### config.mk
export PLATFORM = asap7
export DESIGN_NAME = line_follow_ctrl
export DESIGN_NICKNAME = d
export VERILOG_FILES = /design/src/rtl/line_follow_ctrl.sv
export SDC_FILE = /design/constraint.sdc
export NUM_CORES = 1
export LEC_CHECK = 0
export BUFFER_PORTS_ARGS = -buffer_cell BUFx2_ASAP7_75t_R
export CAP_MARGIN = 10
export CORE_AREA = 0.5 0.5 7.1 12.2
export CORNER = BC
export CTS_BUF_LIST = BUFx8_ASAP7_75t_R
export DETAILED_ROUTE_END_ITERATION = 8
export DIE_AREA = 0 0 7.6 12.7
export MAX_ROUTING_LAYER = M5
export PLACE_DENSITY = 0.78
export SLEW_MARGIN = 0
export SYNTH_ARGS = -nofsm -noshare
export SYNTH_HDL_FRONTEND = slang
export SYNTH_SLANG_ARGS = --single-unit
export TNS_END_PERCENT = 20
### constraint.sdc
# times in ps, capacitances in fF
create_clock -name clk_50 -period 270 [get_ports clk_50]
set_input_delay 13.5 -clock clk_50 [delete_from_list [all_inputs] [get_ports clk_50]]
set_output_delay 13.5 -clock clk_50 [all_outputs]
set_load 3 [all_outputs]
### src/rtl/line_follow_ctrl.sv
// Line-following steering controller: synchronised, debounced reflectance
// sensors feed a position classifier and a TRACK/NODE/LOST sequencing FSM.
module line_follow_ctrl #(
    parameter int NUM_SENSORS  = 3,
    parameter int FILT_CYCLES  = 4,
    parameter int LOST_TIMEOUT = 50000,
    parameter int CNT_W        = 8
) (
    input  logic                   clk_50,
    input  logic                   rst_n,
    input  logic                   enable,
    input  logic [NUM_SENSORS-1:0] sensors,
    output logic [2:0]             turn,
    output logic                   node_valid,
    input  logic [2:0]             node_cmd,
    input  logic                   node_cmd_valid,
    output logic [CNT_W-1:0]       node_count,
    output logic                   lost
);

    // state       | meaning
    // S_IDLE      | disabled, turn=stop
    // S_TRACK     | follow line using classified position
    // S_NODE_WAIT | all sensors on line, node_valid high, awaiting planner
    // S_NODE_EXEC | drive latched planner command until node is cleared
    // S_LOST      | no line seen, sweep toward last direction, timeout running
    // S_HALT      | lost timeout expired, turn=halt until disabled
    // S_DONE      | planner issued stop, hold until disabled
    typedef enum logic [2:0] {
        S_IDLE,
        S_TRACK,
        S_NODE_WAIT,
        S_NODE_EXEC,
        S_LOST,
        S_HALT,
        S_DONE
    } state_t;

    localparam logic [2:0] T_STOP  = 3'b000;
    localparam logic [2:0] T_FWD   = 3'b001;
    localparam logic [2:0] T_LEFT  = 3'b010;
    localparam logic [2:0] T_RIGHT = 3'b011;
    localparam logic [2:0] T_HALT  = 3'b100;

    localparam int C  = NUM_SENSORS / 2;
    localparam int FW = (FILT_CYCLES > 1) ? $clog2(FILT_CYCLES) : 1;
    localparam int TW = $clog2(LOST_TIMEOUT);
    localparam logic [FW-1:0] FILT_LAST = FW'(FILT_CYCLES - 1);
    localparam logic [TW-1:0] TMO_LAST  = TW'(LOST_TIMEOUT - 1);
    localparam logic [NUM_SENSORS-1:0] CENTRE_ONLY = NUM_SENSORS'(1) << C;

    logic [NUM_SENSORS-1:0] sync_1, sync_2, filt;
    logic [FW-1:0]          stab_cnt [NUM_SENSORS];

    state_t        state;
    logic [2:0]    cmd_lat;
    logic          last_right;
    logic [TW-1:0] tmo_cnt;

    logic       cls_all, cls_none, centre_only;
    logic [2:0] cls_code;
    int         lc, rc;

    // A filtered bit only moves after FILT_CYCLES consecutive disagreeing samples.
    always_ff @(posedge clk_50 or negedge rst_n) begin
        if (!rst_n) begin
            sync_1 <= '0;
            sync_2 <= '0;
            filt   <= '0;
            for (int i = 0; i < NUM_SENSORS; i++) stab_cnt[i] <= '0;
        end else begin
            sync_1 <= sensors;
            sync_2 <= sync_1;
            for (int i = 0; i < NUM_SENSORS; i++) begin
                if (sync_2[i] != filt[i]) begin
                    if (stab_cnt[i] == FILT_LAST) begin
                        filt[i]     <= sync_2[i];
                        stab_cnt[i] <= '0;
                    end else begin
                        stab_cnt[i] <= stab_cnt[i] + FW'(1);
                    end
                end else begin
                    stab_cnt[i] <= '0;
                end
            end
        end
    end

    always_comb begin
        lc = 0;
        rc = 0;
        for (int i = 0; i < C; i++)                   lc = lc + int'(filt[i]);
        for (int i = C + 1; i < NUM_SENSORS; i++)     rc = rc + int'(filt[i]);
        cls_all     = &filt;
        cls_none    = ~|filt;
        centre_only = (filt == CENTRE_ONLY);
        if (lc > rc)      cls_code = T_LEFT;
        else if (rc > lc) cls_code = T_RIGHT;
        else              cls_code = T_FWD;
    end

    always_ff @(posedge clk_50 or negedge rst_n) begin
        if (!rst_n) begin
            state      <= S_IDLE;
            turn       <= T_STOP;
            node_valid <= 1'b0;
            node_count <= '0;
            lost       <= 1'b0;
            cmd_lat    <= T_STOP;
            last_right <= 1'b0;
            tmo_cnt    <= '0;
        end else if (!enable) begin
            state      <= S_IDLE;
            turn       <= T_STOP;
            node_valid <= 1'b0;
            lost       <= 1'b0;
        end else begin
            case (state)
                S_IDLE: begin
                    state <= S_TRACK;
                    turn  <= T_STOP;
                end
                S_TRACK: begin
                    if (cls_all) begin
                        state      <= S_NODE_WAIT;
                        turn       <= T_STOP;
                        node_valid <= 1'b1;
                    end else if (cls_none) begin
                        state   <= S_LOST;
                        tmo_cnt <= '0;
                        turn    <= last_right ? T_RIGHT : T_LEFT;
                        lost    <= 1'b1;
                    end else begin
                        turn <= cls_code;
                        if (cls_code == T_LEFT)       last_right <= 1'b0;
                        else if (cls_code == T_RIGHT) last_right <= 1'b1;
                    end
                end
                S_NODE_WAIT: begin
                    // node_valid is the registered flag, so an entry-cycle strobe is never taken
                    if (node_valid && node_cmd_valid) begin
                        node_count <= node_count + CNT_W'(1);
                        node_valid <= 1'b0;
                        if (node_cmd[2] || node_cmd == T_STOP) begin
                            cmd_lat <= T_STOP;
                            state   <= S_DONE;
                            turn    <= T_STOP;
                        end else begin
                            cmd_lat <= node_cmd;
                            state   <= S_NODE_EXEC;
                            turn    <= node_cmd;
                        end
                    end
                end
                S_NODE_EXEC: begin
                    if (!cls_all ||
                        ((cmd_lat == T_LEFT || cmd_lat == T_RIGHT) && centre_only)) begin
                        state <= S_TRACK;
                        if (!cls_none) turn <= cls_code;
                    end else begin
                        turn <= cmd_lat;
                    end
                end
                S_LOST: begin
                    if (!cls_none) begin
                        state   <= S_TRACK;
                        lost    <= 1'b0;
                        tmo_cnt <= '0;
                        turn    <= cls_code;
                    end else if (tmo_cnt == TMO_LAST) begin
                        state <= S_HALT;
                        turn  <= T_HALT;
                    end else begin
                        tmo_cnt <= tmo_cnt + TW'(1);
                    end
                end
                S_HALT: turn <= T_HALT;
                S_DONE: turn <= T_STOP;
                default: begin
                    state <= S_IDLE;
                    turn  <= T_STOP;
                end
            endcase
        end
    end

endmodule

### After elaboration in Yosys (flattened, before gate mapping)

Index checks and enable logic that the tools add are counted.

| word-level totals | value |
|---|---|
| register bits after elaboration | 51 |
| bits of input ports | 10 |

| cells by class | value |
|---|---|
| add/sub/neg operators | 5 |
| magnitude comparators | 2 |
| equality and inequality tests | 33 |
| multiplexer cells | 44 |
| bitwise logic cells | 1 |
| reduce and logical (&&, ||, !) cells | 23 |

Operators with widths:

| cell | count |
|---|---|
| two-way mux 16 bit | 4 |
| two-way mux 3 bit | 17 |
| one-hot mux 16 bit (2 select lines) | 1 |
| equality test 3 x 2 -> 1 bit, second input constant | 7 |
| inequality test 3 bit, second input constant | 7 |
| one-hot mux 3 bit (6 select lines) | 1 |
| adder 16 x 1 -> 16 bit, second input constant | 1 |
| equality test 16 bit, second input constant | 1 |
| two-way mux 2 bit | 8 |
| one-hot mux 3 bit (5 select lines) | 1 |
| AND reduction 5 bit | 3 |
| inequality test 4 bit, second input constant | 3 |
| AND reduction 3 bit | 4 |
| two-way mux 1 bit | 10 |
| equality test 3 bit, second input constant | 3 |
| adder 8 x 1 -> 8 bit, second input constant | 1 |
| adder 2 x 1 -> 2 bit, second input constant | 3 |
| equality test 2 bit, second input constant | 3 |
| zero test 3 bit | 2 |
| inequality test 2 bit, second input constant | 3 |
| inequality test 3 x 1 -> 1 bit, second input constant | 2 |
| AND reduction 2 bit | 3 |
| one-hot mux 1 bit (2 select lines) | 2 |
| AND reduction 4 bit | 1 |
| 10 further kinds | 17 |

### Logic depth before layout (Yosys ltp)

Gate-level depths: netlist (run 1).

| depth | value |
|---|---|
| depth in word-level cells | 7 |
| gate-level depth with buffers | 9 |

### Worst setup path after synthesis (run 1)

Ideal clock, no wire load.

| timing path | value |
|---|---|
| path kind | flip-flop to flip-flop |
| start | register tmo_cnt[0] |
| end | register state[0] |
| library setup time | 15.3 ps |
| arrival | 251.6 ps |
| setup slack | 3.1 ps |
| stages on the path, launching flop included | 9 |
| path buffers | 2 |
| clock period less this slack | 266.9 ps |
| path through | DFFASRHQNx1 OR4x1 BUFx6f OR5x1 OR5x1 BUFx3 AO21x2 OR5x1 NAND3x1 |

| on the way | value |
|---|---|
| word-level cells in the longest chain between the ends | 3 |

RTL lines:

| what | RTL line | source |
|---|---|---|
| start: declaration | 58 | `logic [TW-1:0] tmo_cnt;` |
| start signal: assignment | 174 | `tmo_cnt <= tmo_cnt + TW'(1);` |
| equality test 16 bit | 170 | `end else if (tmo_cnt == TMO_LAST) begin` |
| inequality test 4 bit (no source line) | -- |  |
| AND reduction 5 bit (no source line) | -- |  |
| end signal: assignment | 166 | `state <= S_TRACK;` |
| end signal: assignment | 171 | `state <= S_HALT;` |
| end signal: assignment | 180 | `state <= S_IDLE;` |
| end: declaration | 55 | `state_t state;` |

No other way between the ends.
A chain may end at the register's enable or synchronous reset.

### Final worst setup path (run 1)

| timing path | value |
|---|---|
| start | register tmo_cnt[1] |
| end | register turn[0] |

| on the way | value |
|---|---|
| word-level cells in the longest chain between the ends | 3 |

RTL lines:

| what | RTL line | source |
|---|---|---|
| equality test 16 bit | 170 |  |
| inequality test 4 bit (no source line) | -- |  |
| AND reduction 3 bit (no source line) | -- |  |
| end signal: assignment | 159 | `if (!cls_none) turn <= cls_code;` |
| end signal: assignment | 161 | `turn <= cmd_lat;` |
| end signal: assignment | 169 | `turn <= cls_code;` |
| end: declaration | 13 | `output logic [2:0] turn,` |

No other way between the ends.

==> results of run 1 <==
state kept, by name, indices dropped and copies added (netlist names):
register / cells
sync_1: 3
sync_2: 3
node_count: 8
lost: 1
turn: 3
state: 3
filt: 3
last_right: 1
cmd_lat: 2
stab_cnt: 6
tmo_cnt: 16
node_valid: 1
logic make-up (layout without fill, tap and decap cells):
kind of cell           Yosys count  in the layout  share of synthesized area (%)
XOR/XNOR                        13             13                           5.09
buffers and inverters           51             93                           6.44
AO/OA/AOI/OAI                   80             80                           21.3
flip-flops                      50             50                           46.3
AND/OR/NAND/NOR                 91             91                           20.8
other                            1             50                          0.107
placed cells by master, fill, tap and decap left out, types with 5 or more instances in the layout:
| cell type | n |
|---|---|
| AO32x1 | 5 |
| BUFx3 | 11 |
| AO21x1 | 17 |
| XOR2x2 | 6 |
| AND3x1 | 15 |
| XNOR2x2 | 7 |
| DFFASRHQNx1 | 50 |
| AND2x2 | 12 |
| OR4x1 | 12 |
| BUFx8 | 5 |
| AOI21x1 | 9 |
| OR2x2 | 6 |
| BUFx2 | 34 |
| OR3x1 | 15 |
| NOR2x1 | 12 |
| OAI21x1 | 18 |
| TIEHIx1 | 50 |
| OA21x2 | 21 |
| NAND2x1 | 8 |
| OR5x1 | 6 |
| INVx1 | 41 |
cells in the mapped netlist:
cell type / n
AOI211x1: 2
OA33x2: 1
OAI22x1: 1
AOI21x1: 9
BUFx6f: 1
NAND2x1: 8
BUFx3: 1
BUFx2: 9
AND3x1: 15
DFFASRHQNx1: 50
INVx1: 40
OAI21x1: 18
OA211x2: 4
TIEHIx1: 1
OR5x1: 6
OR4x1: 12
AO221x1: 1
NAND3x1: 2
XOR2x2: 6
OR3x1: 15
NOR2x1: 12
AND5x1: 1
AO21x2: 1
AND4x1: 2
AO21x1: 17
OR2x2: 6
OA21x2: 21
AO32x1: 5
AND2x2: 12
XNOR2x2: 7
area by class of cell:
cell class	count	area, µm²
repair buffers	45	3.44
clock buffers	5	0.875
multi-input cells	184	19.3
inverters	40	1.75
flip-flops and latches	50	19.0
fillers	395	26.6
clock inverters	3	0.204
tie cells	50	2.19
well taps	86	2.51
timing repair:
item                                   4_1_cts  5_1_grt
endpoints found under the hold margin        6        0
setup buffers                                0        0
setup endpoints to repair                    0        0
hold buffers                                12        0
worst max-delay path: stages, from the launching register on:
cell	delay, ps
DFFASRHQNx1	54
OR4x1	34
OR5x1	33
OR5x1	36
BUFx3	19
AOI211x1	34
OAI21x1	17
OAI22x1	12
metrics by stage:
stage	utilization, %	worst slack, ps	hold WS (ps)
finish	64.9	14.2	-0.980
global route	64.9	10.1	2.90
global placement	62.3	23.6	14.6
CTS	64.9	15.9	3.05
detailed placement	62.3	18.4	14.6
floorplan	-	3.06	-3.40
power breakdown:
part / switching (µW) / total [µW] / internal (µW) / leakage (µW)
registers: 87.4 / 400 / 313 / 0.00546
logic: 210 / 431 / 221 / 0.0180
clock network: 95.3 / 185 / 89.3 / 0.000892
total: 393 / 1020 / 623 / 0.0244
worst max path at each step:
stage / from / to / slack (ps) / cells past startpoint
finish: tmo_cnt[1] / turn[0] / 14 / 7
global placement: tmo_cnt[1] / turn[0] / 24 / 7
CTS: tmo_cnt[1] / turn[0] / 16 / 7
floorplan: tmo_cnt[0] / state[0] / 3 / 8
global route: tmo_cnt[1] / turn[0] / 10 / 7
detailed placement: tmo_cnt[1] / turn[0] / 18 / 7
layer usage:
| layer | vias up | wire length [µm] | track usage [%] |
|---|---|---|---|
| M6 | 0 | 0 | - |
| M7 | - | 0 | - |
| M3 | 137 | 446 | 24.7 |
| M1 | 1118 | - | - |
| M2 | 1660 | 224 | 18.0 |
| M4 | 22 | 43 | 1.73 |
| M5 | 0 | 18 | 3.32 |
==> metrics.md, run 1 <==
| Metric | Value |
|---|---|
| Status | complete, but fails checks |
| Failing checks | hold timing |
| Placed cell count | 443 |
| Mean Syn Cell Area | 0.143 µm² |
| Power Total | 1020 µW |
| Drt drc | 0 |
| P_leak | 0.0244 µW |
| Count of final hold-check violations | 1 |
| Hold Crit Class | input pin to asynchronous set/reset pin |
| Reg2Reg Setup Slack | 14 ps |
| RR Endpoint | turn[0] |
| RSZ-0062 raised after global routing | no |
| Vias per inst | 6.34 |
| Req. time, crit path | 293 ps |
| Critical path class | flop to flop |
| Cell area after layout | 49.2 µm² |
| Grt ovf | 0 |
| First-pass GRT wire length | 1220 µm |
| DRT antenna net count | 0 |
| CTS clk-pin slew, worst paths | 14 ps |
| Reg-to-Reg Start | tmo_cnt[1] |
| Clock root cell | BUFx8 |
| Number of buffers created by CTS | 5 |
| Synth warn | 1 |
| CP Data Arrival Time | 279 ps |
| Setup crit end kind | flop |
| Relative slew slack | 43.6% |
| Share of cells above drive strength 1 | 29.2% |
| # IOs | 23 |
| Cell Area, Synth | 41.0 µm² |
| Worst setup SP type | flop |
| Crit path max fanout | 6 |
| Mapped Cells | 286 |
| Clk Latency, worst-skew pair | 38 ps |
| Sink Count | 50 |
| Worst hold margin | -0.980 ps |
| Minimum clock period | 256 ps |
| Power Dens Cells | 20600 mW/mm² |
| Row cnt | 43 |
| Post-Layout Cell Count | 463 |
| Chip width | 7.60 µm |
| Post-CTS Resized | 0 |
| Largest net degree at the start of global routing | 51 |
| Most area-hungry cell type in the Yosys netlist | DFFASRHQNx1 |
| Die Height | 12.7 µm |
| Max H-tree Level | 2 |
| Core ar. | 75.9 µm² |
| CTS tree | done |
| Final wirelength | 733 µm |
| Gr usage total | 13.0% |
| Worst slew pin tran | 180 ps |
| R2R depth | 7 |
| Fin nets | 386 |
| Starting Density | 54.0% |
| Main area contributors after synthesis | DFFASRHQNx1, OA21x2, OAI21x1 |
| DR iter-0 viols | 50 |
| Die area | 96.5 µm² |
| Distinct cell type count after synthesis | 30 |
| Max VDD drop | 0.00742 V |
| Post-DR wirelength/cell | 1.58 µm |
| Clk_skew | 2.73 ps |
| Synthesis-stage register bit count | 50 |
| Vias in the first global route | 2768 |
| IO buf count | 22 |
| Fmax achieved | 3910 MHz |
| Max Buffers Root-to-Sink | 2 |
| TritonRoute pass-1 iters | 4 |
| Number of diodes | 0 |
| Final Wtd Congestion | 0.554 |
| Tcrit/Tclk final | 94.7% |
| Slew Limit Fails | 0 |
| Post-DP HPWL | 557 µm |
| Via count | 2937 |
| Area Overhead vs Synth | 20.2% |
| Setup TNS | 0 ps |
| Final setup fails | 0 |
| Register area share after synthesis | 46.3% |
| Max_cap viols | 0 |
| Post-synth top area share | 46.3% |
| DP Area | 47.3 µm² |
Note: power is estimated with default switching activity, not from simulation.
==> run 2: changes to the inputs <==
--- a/config.mk
+++ b/config.mk
@@ -7,13 +7,13 @@
 export LEC_CHECK = 0
 export BUFFER_PORTS_ARGS = -buffer_cell BUFx2_ASAP7_75t_R
 export CAP_MARGIN = 10
-export CORE_AREA = 0.5 0.5 7.1 12.2
+export CORE_AREA = 1 1 7.6 12.7
 export CORNER = BC
 export CTS_BUF_LIST = BUFx8_ASAP7_75t_R
 export DETAILED_ROUTE_END_ITERATION = 8
-export DIE_AREA = 0 0 7.6 12.7
+export DIE_AREA = 0 0 8.6 13.7
 export MAX_ROUTING_LAYER = M5
-export PLACE_DENSITY = 0.78
+export PLACE_DENSITY = 0.74
 export SLEW_MARGIN = 0
 export SYNTH_ARGS = -nofsm -noshare
 export SYNTH_HDL_FRONTEND = slang
==> run 2 against run 1 <==
  * The run now ends clean
  * Sequential cell count unchanged
  * Combinational power about the same
  * Global-route usage is 2.6 points lower
  * Core utilization down 0.096 points
  * Sequential share of layout area grew 0.057 points
  * Critical endpoint unchanged
  * Largest cell class unchanged
==> metrics.md, run 2 (synthesis results as in run 1) <==
| Metric | Value |
|---|---|
| Largest Register | tmo_cnt |
| Relative slew slack | 49.9% |
| Min-delay src | node_cmd[1] |
| Number of diodes | 0 |
| # IOs | 23 |
| First-pass GRT wire length | 1240 µm |
| Max H-tree Level | 2 |
| Vias per inst | 6.26 |
| M4 GRT Util | 1.68% |
| Crit path max fanout | 6 |
| Slew Limit Fails | 0 |
| Final setup fails | 0 |
| Max VDD drop | 0.00745 V |
| Sink Count | 50 |
| Critical path class | flop to flop |
| Final Wtd Congestion | 0.575 |
| Clock root cell | BUFx8 |
| RSZ-0062 raised after global routing | no |
| Status | complete, no violations |
| Max FFs per register | 16 |
| Gr usage total | 10.4% |
| Largest regs | tmo_cnt (16), node_count (8), stab_cnt (6) |
| Number of buffers created by CTS | 5 |
| CTS tree | done |
| Power Total | 1020 µW |
| Drt drc | 0 |
| DRT antenna net count | 0 |
| Starting Density | 54.0% |
| M3 Use GR | 19.3% |
| Worst hold margin | 1.36 ps |
| Fmax achieved | 3960 MHz |
| Post-DR wirelength/cell | 1.61 µm |
| IO buf count | 22 |
| DR iter-0 viols | 55 |
| Fin nets | 384 |
| Req. time, crit path | 293 ps |
| Max_cap viols | 0 |
| Hold Crit Class | input pin to flop |
| Post-CTS Resized | 0 |
| Cell Int Power | 636 µW |
| Final wirelength | 744 µm |
| Vias in the first global route | 2763 |
| Row cnt | 43 |
| Setup crit end kind | flop |
| Die area | 118 µm² |
| Minimum clock period | 252 ps |
| Worst setup SP type | flop |
| Setup TNS | 0 ps |
| Cell area after layout | 49.2 µm² |
| Area Overhead vs Synth | 20.0% |
| CTS clk-pin slew, worst paths | 14 ps |
| Count of final hold-check violations | 0 |
| Sw power | 384 µW |
| TritonRoute pass-1 iters | 3 |
| Grt M2 use | 14.6% |
| Core ar. | 75.9 µm² |
| Clk Latency, worst-skew pair | 38 ps |
| Combinational Power Share | 42.1% |
| Share of cells above drive strength 1 | 28.8% |
| Tcrit/Tclk final | 93.4% |
| Via count | 2888 |
| Sw frac | 37.7% |
| DP Area | 47.3 µm² |
| Register share of total power | 39.0% |
| Grt ovf | 0 |
| CP Data Arrival Time | 275 ps |
| P_leak | 0.0243 µW |
| GRT busiest layer | M3 |
| Chip width | 8.60 µm |
| Post-DP HPWL | 558 µm |
| Largest net degree at the start of global routing | 51 |
| Max Buffers Root-to-Sink | 2 |
| Power Dens Cells | 20800 mW/mm² |
| CP startpoint | tmo_cnt[1] |
| Worst slew pin tran | 160 ps |
| Die Height | 13.7 µm |
| Clock power frac | 18.9% |
| Commonest cells after routing, fill and taps aside | DFFASRHQNx1, TIEHIx1, INVx1 |
| Clk_skew | 2.71 ps |
| Reg-to-Reg Start | tmo_cnt[1] |
## run 2: cell count changes in the layout (fill, tap and decap cells not counted), sizes merged
cell,change
BUF,-1
INV,-1
## run 2: path summary, 6_finish.rpt
check                              end  slack (ps)  cells after the start
hold reg to reg              sync_2[1]          31                      1
max in group asynchronous   tmo_cnt[2]         232                      1
setup / recovery               turn[0]          18                      7
min in group asynchronous  stab_cnt[3]           7                      1
hold / removal              cmd_lat[1]           1                      3
setup reg to reg               turn[0]          18                      7
## run 2: layer usage
| layer | wire, µm | up-vias |
|---|---|---|
| M7 | 0 | - |
| M2 | 241 | 1643 |
| M6 | 0 | 0 |
| M1 | - | 1114 |
| M3 | 444 | 107 |
| M4 | 39 | 24 |
| M5 | 19 | 0 |
## run 2: layout make-up
cell class	count	area (µm²)
Inverter	40	1.75
Fill cell	451	26.7
Timing Repair Buffer	43	3.30
Sequential cell	50	19.0
Tap cell	86	2.51
Multi-Input combinational cell	184	19.3
Clock inverter	2	0.102
Clock buffer	6	1.05
Tie cell	50	2.19
## run 2: power groups by stage
stage	Sequential (µW)	Clock [µW]	Combinational (µW)
after floorplan	384	0	373
after global placement	402	0	421
after detailed placement	403	0	423
after CTS	398	195	428
after global routing	405	202	447
final	398	193	430
## run 2: per-stage QoR
stage                     utilization [%]  cells  setup slack [ps]
final                                64.8    461              17.7
after global routing                 64.8    461              12.0
after CTS                            64.8    461              19.0
after detailed placement             62.3    443              21.1
after global placement               62.3    443              26.1
after floorplan                         -    335              3.06
## run 2: what timing repair did
action | CTS | global route
setup buffers | 0 | 0
hold endpoints to repair | 4 | 0
hold buffers | 10 | 0
## run 2: worst max-delay path, stage by stage (launching register included)
cell	delay (ps)
DFFASRHQNx1	54
OR4x1	32
OR5x1	33
OR5x1	36
BUFx3	19
AOI211x1	33
OAI21x1	16
OAI22x1	12
==> run 3: changes to the inputs <==
--- a/config.mk
+++ b/config.mk
@@ -7,11 +7,11 @@
 export LEC_CHECK = 0
 export BUFFER_PORTS_ARGS = -buffer_cell BUFx2_ASAP7_75t_R
 export CAP_MARGIN = 10
-export CORE_AREA = 1 1 7.6 12.7
+export CORE_AREA = 1 1 10.7 9
 export CORNER = BC
 export CTS_BUF_LIST = BUFx8_ASAP7_75t_R
 export DETAILED_ROUTE_END_ITERATION = 8
-export DIE_AREA = 0 0 8.6 13.7
+export DIE_AREA = 0 0 11.7 10
 export MAX_ROUTING_LAYER = M5
 export PLACE_DENSITY = 0.74
 export SLEW_MARGIN = 0
==> run 3 against run 2 <==
  * Cell area fell by 1.2%
  * Register-to-register slack barely moved
  * Wire length fell by 3.2%
  * Global-route usage fell by 0.13 points
  * Maximum frequency fell by 0.45%
  * Clock power fell by 8%
  * Power fell by 0.34%
  * Critical path type unchanged
  * Largest cell class unchanged
  * Highest routed layer unchanged
==> metrics.md, run 3 (synthesis results as in run 1) <==
| Metric | Value |
|---|---|
| Largest Register | tmo_cnt |
| Starting Density | 54.1% |
| Setup TNS | 0 ps |
| Row cnt | 29 |
| Largest regs | tmo_cnt (16), node_count (8), stab_cnt (6) |
| RSZ-0062 raised after global routing | no |
| Max_cap viols | 0 |
| CTS tree | done |
| M2 Routed Length | 295 µm |
| Critical path class | flop to flop |
| Max VDD drop | 0.00532 V |
| IO buf count | 22 |
| Share of cells above drive strength 1 | 29.3% |
| First-pass GRT wire length | 1210 µm |
| DP Area | 46.7 µm² |
| Post-Layout Cell Count | 437 |
| Req. time, crit path | 293 ps |
| Grt ovf | 0 |
| DRT antenna net count | 0 |
| Slew Limit Fails | 0 |
| Area Overhead vs Synth | 18.6% |
| Gr usage total | 10.2% |
| DR iter-0 viols | 60 |
| Worst slew pin tran | 165 ps |
| Fmax achieved | 3950 MHz |
| Status | complete, no violations |
| Max FFs per register | 16 |
| Post-DR wirelength/cell | 1.65 µm |
| Core ar. | 75.7 µm² |
| Vias in the first global route | 2625 |
| Die area | 117 µm² |
| # IOs | 23 |
| Final setup fails | 0 |
| Drt drc | 0 |
| Hold Crit Class | input pin to flop |
| Count of final hold-check violations | 0 |
| Setup WS pre-CTS | 22.2 ps |
| Chip width | 11.7 µm |
| Clk_skew | 2.29 ps |
| Final WS setup | 16.6 ps |
| Die Height | 10 µm |
| Final wirelength | 720 µm |
| Via count | 2957 |
| Max Buffers Root-to-Sink | 2 |
| Number of buffers created by CTS | 5 |
| Power Dens Cells | 20900 mW/mm² |
| Minimum clock period | 253 ps |
| Clock root cell | BUFx8 |
| Commonest cells after routing, fill and taps aside | DFFASRHQNx1, TIEHIx1, INVx1 |
| Post-DP HPWL | 533 µm |
| Routed wire length on M3 | 341 µm |
| Final Wtd Congestion | 0.645 |
| Cell area after layout | 48.6 µm² |
| Sink Count | 50 |
| Vias per inst | 6.77 |
| Worst setup SP type | flop |
| Largest net degree at the start of global routing | 51 |
| TritonRoute pass-1 iters | 4 |
| Power Total | 1020 µW |
| Fin nets | 388 |
| Number of diodes | 0 |
| CP Data Arrival Time | 276 ps |
| Max H-tree Level | 2 |
| Tcrit/Tclk final | 93.8% |
| Placed cell count | 418 |
| Setup crit end kind | flop |
| Clk Latency, worst-skew pair | 37 ps |
| Wire length on M4 | 70 µm |
| DR top layer | M5 |
| Post-CTS Resized | 0 |
| CTS clk-pin slew, worst paths | 14 ps |
| Crit path max fanout | 7 |
| Relative slew slack | 48.6% |
| P_leak | 0.0246 µW |
==> run 3: changes by cell type in the layout (fill, tap and decap cells not counted) <==
cell and change:
BUFx2 +1, BUFx3 +3, BUFx8 -1, INVx1 +1, INVx2 -1, INVx3 +1
==> run 3: timing repair <==
item / in CTS / in global routing
hold buffers: 11 / 0
endpoints found under the setup margin: 0 / 0
hold endpoints to repair: 5 / 0
setup buffers: 0 / 0
==> run 3: per-layer routing <==
| metal | up-vias | track usage, % |
|---|---|---|
| M7 | - | - |
| M6 | 0 | - |
| M5 | 0 | 1.95 |
| M4 | 14 | 2.10 |
| M3 | 168 | 14.6 |
| M2 | 1653 | 20.0 |
| M1 | 1122 | - |
==> run 3: path summary, 6_finish.rpt <==
check                                    start          end  slack, ps  cells past startpoint
worst max-delay path                tmo_cnt[0]     state[0]         17                      6
worst min-delay path            node_cmd_valid   node_valid          1                      3
worst max register to register      tmo_cnt[0]     state[0]         17                      6
worst min register to register       sync_1[1]    sync_2[1]         31                      1
max in group asynchronous                rst_n   tmo_cnt[9]        231                      1
min in group asynchronous                rst_n  stab_cnt[3]          8                      1
==> run 3: worst max-delay path, cell delays in order (launching register included) <==
cell	delay (ps)
DFFASRHQNx1	44
OR4x1	32
OR5x1	33
OR5x1	48
AO21x2	32
OR5x1	36
NAND3x1	12
==> run 3: layout make-up <==
type                       count  area (µm²)
clock inverter                 3       0.160
tap                           58        1.69
multi-input combinational    184        19.3
tie                           50        2.19
fill                         409        27.1
timing repair buffer          47        3.63
clock buffer                   5       0.875
inverter                      40        1.75
sequential                    50        19.0
==> run 3: power breakdown <==
part	internal, µW	total (µW)	switching (µW)
logic	230	448	218
registers	313	391	78.4
clock network	87.9	178	90.0
total	631	1020	386
==> run 3: stage by stage <==
step           hold slack, ps  utilization [%]
6_report                 1.05             64.2
5_1_grt                  1.52             64.2
4_1_cts                0.0309             64.2
3_5_place_dp             14.6             61.7
3_3_place_gp             14.5             61.7
2_1_floorplan           -3.40                -
